File: src/rtl/ttl_down_counter_reload.sv
// WIDTH-bit synchronous down counter with parallel load, ENT/ENP enables,
// ripple-borrow output for cascading and optional auto-reload from the last
// loaded value on underflow (divide-by-(N+1) source).
module ttl_down_counter_reload #(
    parameter int WIDTH      = 4,
    parameter int DELAY_RISE = 0,
    parameter int DELAY_FALL = 0
) (
    input  logic             Clk,
    input  logic             Clear,
    input  logic             Load_bar,
    input  logic             ENT,
    input  logic             ENP,
    input  logic             Reload_en,
    input  logic [WIDTH-1:0] D,
    output logic             RBO,
    output logic [WIDTH-1:0] Q
);

    localparam logic [WIDTH-1:0] ONE = {{(WIDTH-1){1'b0}}, 1'b1};

    // DELAY_RISE/DELAY_FALL describe board-level propagation for behavioural
    // library models; this synthesizable view adds no delay, so only their
    // sanity is checked here.
    generate
        if (DELAY_RISE < 0 || DELAY_FALL < 0) begin : g_bad_delay
            $error("ttl_down_counter_reload: output delays must be non-negative");
        end
    endgenerate

    logic [WIDTH-1:0] r_q;
    logic [WIDTH-1:0] r_preset;
    logic             w_zero;
    logic             w_count;

    assign w_zero  = (r_q == '0);
    assign w_count = Load_bar && ENT && ENP;

    // Counter state: Clear beats Load, Load beats count, otherwise hold.
    always_ff @(posedge Clk) begin
        if (Clear) begin
            r_q <= '0;
        end else if (!Load_bar) begin
            r_q <= D;
        end else if (w_count) begin
            if (!w_zero) begin
                r_q <= r_q - ONE;
            end else if (Reload_en) begin
                r_q <= r_preset;
            end else begin
                r_q <= '1;
            end
        end
    end

    // Reload target: only Clear and Load ever change it.
    always_ff @(posedge Clk) begin
        if (Clear) begin
            r_preset <= '0;
        end else if (!Load_bar) begin
            r_preset <= D;
        end
    end

    // Borrow is gated by ENT only, so a cascade's upper stage steps exactly
    // when the lower stage underflows.
    assign RBO = ENT && w_zero;
    assign Q   = r_q;

endmodule

File: config.mk
export PLATFORM = ihp-sg13g2
export DESIGN_NAME = ttl_down_counter_reload
export DESIGN_NICKNAME = d
export VERILOG_FILES = /design/src/rtl/ttl_down_counter_reload.sv
export SDC_FILE = /design/constraint.sdc
export NUM_CORES = 1
export LEC_CHECK = 0
export ABC_AREA = 1
export BUFFER_PORTS_ARGS = -buffer_cell sg13g2_buf_4
export CAP_MARGIN = 0
export CORE_AREA = 18 18 81 84
export DETAILED_ROUTE_END_ITERATION = 8
export DIE_AREA = 0 0 99 102
export GPL_ROUTABILITY_DRIVEN = 0
export GPL_TIMING_DRIVEN = 0
export HOLD_SLACK_MARGIN = 0.12
export PLACE_DENSITY = 0.47
export SYNTH_ARGS = -nofsm -noshare
export SYNTH_HDL_FRONTEND = slang
export SYNTH_SLANG_ARGS = --single-unit
export TNS_END_PERCENT = 30
File: constraint.sdc
create_clock -name Clk -period 0.8 [get_ports Clk]
set_input_delay 0.08 -clock Clk [delete_from_list [all_inputs] [get_ports Clk]]
set_output_delay 0.08 -clock Clk [all_outputs]
set_load 0.1 [all_outputs]
* After elaboration in Yosys (flattened, before gate mapping)
Cells that the tools add are included.
Word-level totals: bits in registers 8, logic and storage cells 12
Cells by class: add/subtract/negate cells 1, equality and inequality tests 1, multiplexer cells 4, reduce and logical (&&, ||, !) cells 4
Operators by type and width (count):
- 4-bit 2-to-1 mux | 4
- 4-bit logical NOT | 1
- 4-bit by 1-bit subtractor with 4-bit output (second input constant) | 1
- 1-bit logical AND | 3
- 2-bit by 1-bit inequality test with 1-bit output (second input constant) | 1

* Depth between registers and ports, before layout
Gate-level depths: netlist of run 1.
word-level depth 4, mapped depth 6, depth with buffers taken out 6

* Least setup slack after synthesis of run 1
OpenSTA, ideal clock, no wires.
path kind reg2out, from register r_q[2], in the netlist Q[2], to output port RBO, arrival time 1038 ps, required time 720 ps, setup slack -318 ps, cell stages (with the launch flop) 3, buffers on the path 0, cell sequence dfrbpq_1 nor3_2 and3_1
On the way: longest elaborated chain between the ends 2
RTL lines:
- from (decl) | line 31 | logic [WIDTH-1:0] r_q;
- from (signal assigned) | line 47 | r_q <= r_q - ONE;
- from (signal assigned) | line 49 | r_q <= r_preset;
- 4-bit logical NOT | line 36 | assign w_zero = (r_q == '0);
- 1-bit logical AND | line 67 | assign RBO = ENT && w_zero;
- to (decl) | line 16 | output logic RBO,
No other way between the ends.

* Worst setup path after layout of run 1
from register r_q[1], in the netlist Q[1], to output port RBO
Same word-level chain as after synthesis.

==> results by group, run 1 <==
Power and ir drop
  – Peak VDD IR: 0.00344 V
  – Leakage: 0.173 uW
  – Pwr Total: 983 uW
  – P per Cell Area: 773 nW/um^2

Logic synthesis
  – Avg Cell Area, Syn: 14.4 sq um
  – Post-synthesis cell type count: 18
  – Warnings from Yosys: 1
  – Cell Area, Synth: around 830 sq um
  – Top cell type's share of synthesized area: 0.471
  – Sequential area share after synthesis: 0.471
  – Synth area leader: dfrbpq_1
  – Synth Register Bits: 8
  – Synth top area cells: dfrbpq_1 47%, nand2_1 13%, a21oi_1 9.8%, o21ai_1 6.5%, a21oi_2 3.5%
  – Post-Synthesis Cells: 58

Clock tree
  – Clock buffer count from CTS: 3
  – H-Tree Depth: 1
  – Sink Count: 8
  – Clock latency on the worst-skew pair: around 0.15 ns
  – Root Driver: buf_2
  – CTS tree: built
  – Clk buf depth: 2
  – Clock-pin slew on the worst setup and hold paths: 0.05 ns

Timing
  – Max-fanout violation count: 0
  – Slew headroom: 0.954
  – Fin Hold WS: ~0.13 ns
  – Final WS setup: -0.00324 ns
  – Skew final: 0.00360 ns
  – Final period utilization: 1.00
  – Max Freq: between 1 and 1.5 GHz
  – Fin. max-slew vios: 0
  – RSZ-0062 raised after global routing: true
  – Min Tclk post-route: about 0.8 ns
  – Fin. Hold Viols: 0
  – Worst-Margin Slew: 0.115 ns
  – Setup Viol. Count Final: 1

Floorplanning
  – Die Y: 102 um
  – Die width: 99 um
  – Num tapcells: 0
  – Initial Util: 0.208
  – I/O pin total: 15
  – Row Count: 17
  – Die ar.: 10100 sq um
  – CORE AREA: 4010 sq um

Drt
  – Antenna viol nets, final: 0
  – DR pass1 iterations: 3
  – Drc violations: 0
  – DR vias: 467
  – Routed vias/inst: 5.08
  – Avg WL per Cell: 19.5 um
  – Iter 0 DRT Violations: 21
  – Post-Route WL: 1800 um

Finish
  – Most frequent cells in the layout: 15 x nand2_1, 13 x buf_4, 9 x a21oi_1, 8 x tiehi, 6 x o21ai_1
  – Diodes inserted: 0
  – Most common cell after layout, fill and taps aside: nand2_1
  – Layout area overhead: 52.7%
  – Share of cells above drive strength 1: 0.326
  – Final non-filler cell area: 1270 sq um
  – Net count, final: 104
  – Post-Layout Cell Count: 92

Worst setup path
  – Reg2Reg Depth: 5
  – Crit path kind: reg2out
  – Critical path endpoint category: primary output
  – Critical Path AT: 0.72 ns
  – Worst path slowest cell: dfrbpq_2
  – CP Cell Sequence: nor3_2 -> and3_2 -> buf_16
  – Reg-to-reg endpoint: Q[0]
  – WP buf/inv: 1
  – CP Max Fanout: 2
  – Reg-to-reg slack, setup: 0.01 ns
  – CP delay by family, top: simple AND/OR/NAND/NOR gates
  – Worst EP required: about 0.72 ns
  – Worst R2R Start: Q[1]
  – Max incr delay on CP: 0.19 ns
  – Startpoint types: register

Place
  – Dpl cells: a little under 80
  – IO buf count: 14
  – Placed cell area: about 1100 sq um
  – Post-DP HPWL: 1370 um

GRT
  – GRT Overall Usage: 0.0284
  – Grt total ovfl: 0
  – First-pass GRT wire length: roughly 3000 um
  – Initial antenna violation count: 0
  – Number of global-route vias before repair: 504
  – Pin count of the biggest net entering global routing: 9

Worst hold path
  – Min-Delay Startpoint: Load_bar
  – Hold depth: 3
  – Worst Hold Class: in2reg
  – Hold EP: Q[3]

Outcome
  – Failing checks: negative setup slack
  – Status: finished with violations

Run
  – Max Cap Viol: 0
[synthesized netlist by cell type]
cell / count
and3_1: 1
inv_1: 4
inv_2: 1
dfrbpq_1: 8
nor2_1: 1
nand2_2: 1
inv_4: 1
o21ai_1: 6
a21oi_2: 2
nand3_1: 2
a22oi_1: 2
nand2b_2: 1
nand2_1: 15
tiehi: 1
nor2b_1: 1
a21oi_1: 9
nand2b_1: 1
nor3_2: 1
[routing by layer]
metal / wire (um) / vias up / track usage
Metal1: - / 262 / -
Metal2: 956 / 203 / 0.0696
Metal3: 834 / 2 / 0.0461
Metal4: 7 / 0 / 0
Metal5: 0 / - / 0
[report_power, final]
part / switching, uW / internal, uW
registers: 11.5 / 573
logic: 141 / 102
clock network: 80.9 / 74.0
[repair_timing]
item | in CTS | in global routing
setup buffers | 5 | 0
resized for setup | 2 | 0
hold buffers | 5 | 0
setup endpoints to repair | 1 | 5
hold endpoints to repair | 7 | 0
pin swaps | 2 | 1
[per-stage QoR]
| stage | setup slack (ns) | util | TNS, ns |
|---|---|---|---|
| final | -0.00324 | 0.317 | -0.00324 |
| after global routing | -0.0656 | 0.317 | -0.217 |
| after CTS | -0.0240 | 0.317 | -0.0240 |
| after detailed placement | 0.0240 | 0.273 | 0 |
| after global placement | 0.0285 | 0.273 | 0 |
| after floorplan | -0.0811 | - | -0.142 |
[sequential cells by signal, summed over array words and instances, names as in the netlist]
name	cells
Q	4
r_preset	4
[layout make-up]
class                      count  area, sq um
fill                         294         2740
sequential                     8          399
multi-input combinational     43          394
timing repair buffer          24          354
tie                            8         58.1
inverter                       6         39.9
clock buffer                   3         27.2
[cells by family after synthesis]
logic type      count (synthesis)  synth area share
flops                           8             0.471
buf+inv                         6            0.0479
simple gates                   24             0.248
other cells                     1           0.00872
compound gates                 19             0.224
[worst min-delay path, stage by stage]
cell and delay (ns):
buf_4 0.08, nand2_2 0.04, a21oi_2 0.05
[how the worst max path moves through the flow]
stage | startpoint | end | cells after the start
detailed placement | Q[2] | RBO | 3
CTS | Q[1] | RBO | 3
finish | Q[1] | RBO | 3
global placement | Q[2] | RBO | 3
floorplan | Q[1] | RBO | 2
global route | Q[1] | RBO | 3
Power figures use the tool's default switching activity.
==> inputs of run 2 (changes only) <==
Settings changed: TNS_END_PERCENT 30 to default.
==> run 2 against run 1 <==
  * The run still ends with negative setup slack unresolved
  * Combinational power grew 4%
  * Final area grew 3.0%
  * First-iteration DRC count grew 62%
  * Register-to-register slack gained 0.02 ns
  * Power grew 1.1%
  * Critical path type unchanged
  * Largest power group unchanged
==> results by group, run 2 (same netlist as run 1, synthesis figures left out) <==
Outcome
  – Status: finished with violations
  – Failing checks: negative setup slack

Place
  – Placed cell area: 1090 sq um
  – Post-DP HPWL: between 1000 and 1500 um
  – IO buf count: 14

Timing
  – Skew final: 0.00368 ns
  – Min Tclk post-route: a little over 0.8 ns
  – Max Freq: 1.24 GHz
  – RSZ-0062 raised after global routing: true
  – Slew headroom: 0.953
  – Setup Viol. Count Final: 1
  – Fin. max-slew vios: 0
  – Fin. Hold Viols: 0
  – Worst-Margin Slew: 0.118 ns
  – Final period utilization: 1.01
  – Setup TNS: -0.00614 ns
  – Final WS setup: -0.00614 ns
  – Max-fanout violation count: 0

Finish
  – Net count, final: 106
  – Most frequent cells in the layout: 14 x nand2_1, 13 x buf_4, 8 x tiehi, 8 x a21oi_1, 7 x buf_2
  – Diodes inserted: 0
  – Layout area overhead: 57.3%
  – Most common cell after layout, fill and taps aside: nand2_1
  – Final non-filler cell area: 1310 sq um
  – Share of cells above drive strength 1: 0.372

Power and ir drop
  – Leakage: 0.176 uW
  – P per Cell Area: around 760 nW/um^2
  – Peak VDD IR: 0.00302 V

Worst setup path
  – Max incr delay on CP: around 0.2 ns
  – Crit path kind: reg2out
  – CP Cell Sequence: nor3_2 -> and3_2 -> buf_16
  – Worst EP required: 0.72 ns
  – Worst path slowest cell: dfrbpq_2
  – Startpoint types: register
  – Critical Path AT: approximately 0.73 ns
  – WP buf/inv: 1
  – CP delay by family, top: simple AND/OR/NAND/NOR gates
  – Critical path endpoint category: primary output
  – CP Max Fanout: 2

GRT
  – Number of global-route vias before repair: roughly 540
  – Initial antenna violation count: 0
  – Grt total ovfl: 0
  – GRT Overall Usage: 0.0298
  – First-pass GRT wire length: between 3000 and 4000 um
  – Pin count of the biggest net entering global routing: 9

Drt
  – Post-Route WL: roughly 1800 um
  – Routed length on Metal2: 920 um
  – DR vias: 486
  – Routed vias/inst: 5.17
  – WL Metal3: 839 um
  – Antenna viol nets, final: 0
  – Iter 0 DRT Violations: 34
  – Avg WL per Cell: about 19 um
  – Highest routed layer: Metal4
  – DR pass1 iterations: 5
  – Drc violations: 0
  – DR WL Metal4: 52 um

Clock tree
  – Sink Count: 8
  – Clock buffer count from CTS: 3
  – Clock-pin slew on the worst setup and hold paths: around 0.050 ns
  – H-Tree Depth: 1
  – Root Driver: buf_2
  – Clock latency on the worst-skew pair: 0.15 ns
  – CTS tree: built
  – Clk buf depth: 2

Floorplanning
  – Initial Util: 0.208
  – CORE AREA: 4010 sq um
  – Row Count: 17
  – Die Y: 102 um
  – Num tapcells: 0
  – I/O pin total: 15
  – Die ar.: about 10000 sq um
  – Die width: 99 um

Worst hold path
  – Worst Hold Class: in2reg

Run
  – Max Cap Viol: 0
## run 2: changes by cell type in the layout (fill, tap and decap cells not counted), sizes merged
cell	previous run	this run
buf	22	23
dlygate4sd3	5	6
## run 2: final cells by class
class | count | area [sq um]
multi-input combinational | 43 | 403
timing repair buffer | 26 | 383
fill | 278 | 2700
sequential | 8 | 399
clock buffer | 3 | 27.2
inverter | 6 | 39.9
tie | 8 | 58.1
## run 2: final timing paths
kind	from	to	slack, ns	depth (start not counted)
worst max-delay path	Q[2]	RBO	-0.006	3
worst min-delay path	Load_bar	Q[2]	0.13	3
worst max register to register	Q[2]	Q[3]	0.03	6
worst min register to register	r_preset[1]	r_preset[1]	0.31	2
## run 2: worst min-delay path, stage by stage
cell	delay, ns
buf_4	0.08
nand2_1	0.04
a21oi_1	0.05
## run 2: metal layers
layer   up-vias  GRT usage
Metal5        -          0
Metal4        0          0
Metal3        6     0.0476
Metal2      214     0.0743
Metal1      266          -
## run 2: report_power, final
| group | total, uW | internal [uW] | switching [uW] |
|---|---|---|---|
| registers | 584 | 573 | 11.5 |
| clock network | 157 | 74.1 | 82.5 |
| logic | 253 | 109 | 144 |
## run 2: metrics by stage
step / util / std cells / hold WS (ns) / setup slack [ns] / total power (uW)
global route: 0.327 / 94 / 0.136 / -0.0529 / 1040
finish: 0.327 / 94 / 0.131 / -0.00614 / 994
floorplan: - / 65 / 0.133 / -0.0811 / 722
CTS: 0.319 / 93 / 0.121 / -0.0266 / 996
global placement: 0.273 / 79 / 0.238 / 0.0288 / 796
detailed placement: 0.273 / 79 / 0.242 / 0.0164 / 795
## run 2: what timing repair did
action / in CTS / in global routing
gates cloned: 0 / 0
pin swaps: 2 / 3
hold endpoints to repair: 6 / 1
setup buffers: 6 / 0
resized for setup: 2 / 4
setup endpoints to repair: 1 / 5
hold buffers: 5 / 1
==> inputs of run 3 (changes only) <==
Settings changed: TNS_END_PERCENT from default to 1.
Clock period 0.8 ns to 1 ns, I/O delays scaled along.
==> run 3 against run 2 <==
  * Critical path depth is the same
  * Final cell count shrank 8.5%
  * First-iteration DRC count is 35% lower
  * Register-to-register slack gained 0.18 ns
  * Sequential share of layout area rose by 3.6 points
  * Via count is 8.2% lower
  * Highest routed layer unchanged
  * Clock power down 9%
  * Combinational power fell by 35%
  * Clock skew up 0.0061 ns
  * Wire length is 7.0% lower
  * The flow now finishes without violations
  * Critical path type unchanged
==> results by group, run 3 (same netlist as run 1, synthesis figures left out) <==
Outcome
  – Status: complete, no violations

Clock tree
  – Clock-pin slew on the worst setup and hold paths: 0.04 ns
  – Clock latency on the worst-skew pair: 0.16 ns
  – Clk buf depth: 2
  – H-Tree Depth: 1
  – CTS tree: built
  – Sink Count: 8
  – Post-CTS resize count: 0
  – Root Driver: buf_2
  – Clock buffer count from CTS: 3

Worst setup path
  – CP Max Fanout: 6
  – Worst R2R Start: Q[0]
  – Worst EP required: 0.90 ns
  – Reg-to-reg endpoint: Q[0]
  – Reg2Reg Depth: 5
  – Startpoint types: register
  – Critical Path AT: 0.78 ns
  – Reg-to-reg slack, setup: 0.21 ns
  – Critical path endpoint category: primary output
  – Crit path kind: reg2out

Place
  – Placed cell area: 1090 sq um
  – IO buf count: 14
  – Post-DP HPWL: 1390 um

Run
  – Max Cap Viol: 0

Worst hold path
  – Worst Hold Class: in2reg
  – Hold depth: 3
  – Hold EP: r_preset[0]
  – Min-Delay Startpoint: D[0]

Finish
  – Net count, final: a little under 100
  – Most frequent cells in the layout: 15 x nand2_1, 14 x buf_4, 9 x a21oi_1, 8 x tiehi, 6 x o21ai_1
  – Share of cells above drive strength 1: 0.326
  – Core Util, Final: 0.291
  – Fillers: 289
  – Final non-filler cell area: 1170 sq um
  – Most common cell after layout, fill and taps aside: nand2_1
  – Diodes inserted: 0
  – Layout area overhead: 40.1%

Timing
  – Max-fanout violation count: 0
  – Fin. Hold Viols: 0
  – Final period utilization: 0.880
  – Fin Hold WS: 0.128 ns
  – Fin. max-slew vios: 0
  – Slew headroom: 0.954
  – Setup Viol. Count Final: 0
  – Setup TNS: 0 ns
  – Max Freq: 1.14 GHz
  – RSZ-0062 raised after global routing: false
  – Min Tclk post-route: 0.880 ns
  – Worst-Margin Slew: 0.114 ns
  – Skew final: 0.00976 ns

Drt
  – Iter 0 DRT Violations: 22
  – WL Metal3: 738 um
  – Antenna viol nets, final: 0
  – Routed length on Metal2: 914 um
  – DR WL Metal4: 32 um
  – Routed vias/inst: 5.19
  – Post-Route WL: 1690 um
  – Avg WL per Cell: roughly 20 um
  – Drc violations: 0
  – DR vias: 446
  – DR pass1 iterations: 3

GRT
  – Grt total ovfl: 0
  – Initial antenna violation count: 0
  – GRT Overall Usage: 0.0248
  – Number of global-route vias before repair: 488
  – First-pass GRT wire length: between 2000 and 3000 um
  – Pin count of the biggest net entering global routing: 9

Power and ir drop
  – P per Cell Area: around 670 nW/um^2
  – Peak VDD IR: 0.00355 V
  – Leakage: about 0.18 uW

Floorplanning
  – Die ar.: 10100 sq um
  – Num tapcells: 0
  – I/O pin total: 15
  – Initial Util: 0.208
  – Row Count: 17
  – CORE AREA: 4010 sq um
  – Die width: 99 um
  – Die Y: 102 um
## run 3: changes by cell type in the layout (fill, tap and decap cells not counted), sizes merged
| cell | previous run | this run |
|---|---|---|
| dlygate4sd3 | 6 | 2 |
| buf | 23 | 19 |
## run 3: how the worst max path moves through the flow
stage | from | end | slack, ns | cells after the start
4_1_cts | Q[2] | RBO | 0.02 | 3
5_1_grt | Q[0] | RBO | 0.06 | 3
2_1_floorplan | Q[3] | Q[0] | 0.07 | 5
3_3_place_gp | Q[1] | RBO | 0.20 | 3
3_5_place_dp | Q[1] | RBO | 0.21 | 3
6_report | Q[0] | RBO | 0.12 | 3
## run 3: routing by layer
layer	track usage	share of wire	vias up
Metal1	-	-	249
Metal2	0.0625	0.54	191
Metal3	0.0390	0.44	6
Metal4	0	0.019	0
Metal5	0	0	-
## run 3: worst max-delay path, cell delays in order, from the launching register on
cell	delay (ns)
dfrbpq_2	0.22
nor3_2	0.10
and3_2	0.15
buf_4	0.16
## run 3: repair_timing
item                                    CTS  global route
hold endpoints to repair                  6             2
endpoints found under the setup margin    0             1
setup buffers                             0             1
hold buffers                              1             1
## run 3: through the flow
step	setup slack [ns]	instances	total power, uW
after floorplan	0.0749	65	577
after global placement	0.202	79	636
after detailed placement	0.208	79	635
after CTS	0.0164	84	783
after global routing	0.0586	86	818
final	0.120	86	778
## run 3: final cells by class
type                       count  area, sq um  share of cell area
tie                            8         58.1              0.0498
clock buffer                   4         34.5              0.0295
multi-input combinational     43          394               0.337
inverter                       6         39.9              0.0342
timing repair buffer          17          243               0.208
sequential                     8          397               0.341
## run 3: report_power, final
group / total, uW / switching, uW / internal (uW)
registers: 470 / 12.9 / 457
logic: 165 / 104 / 61.5
clock network: 143 / 72.4 / 70.5
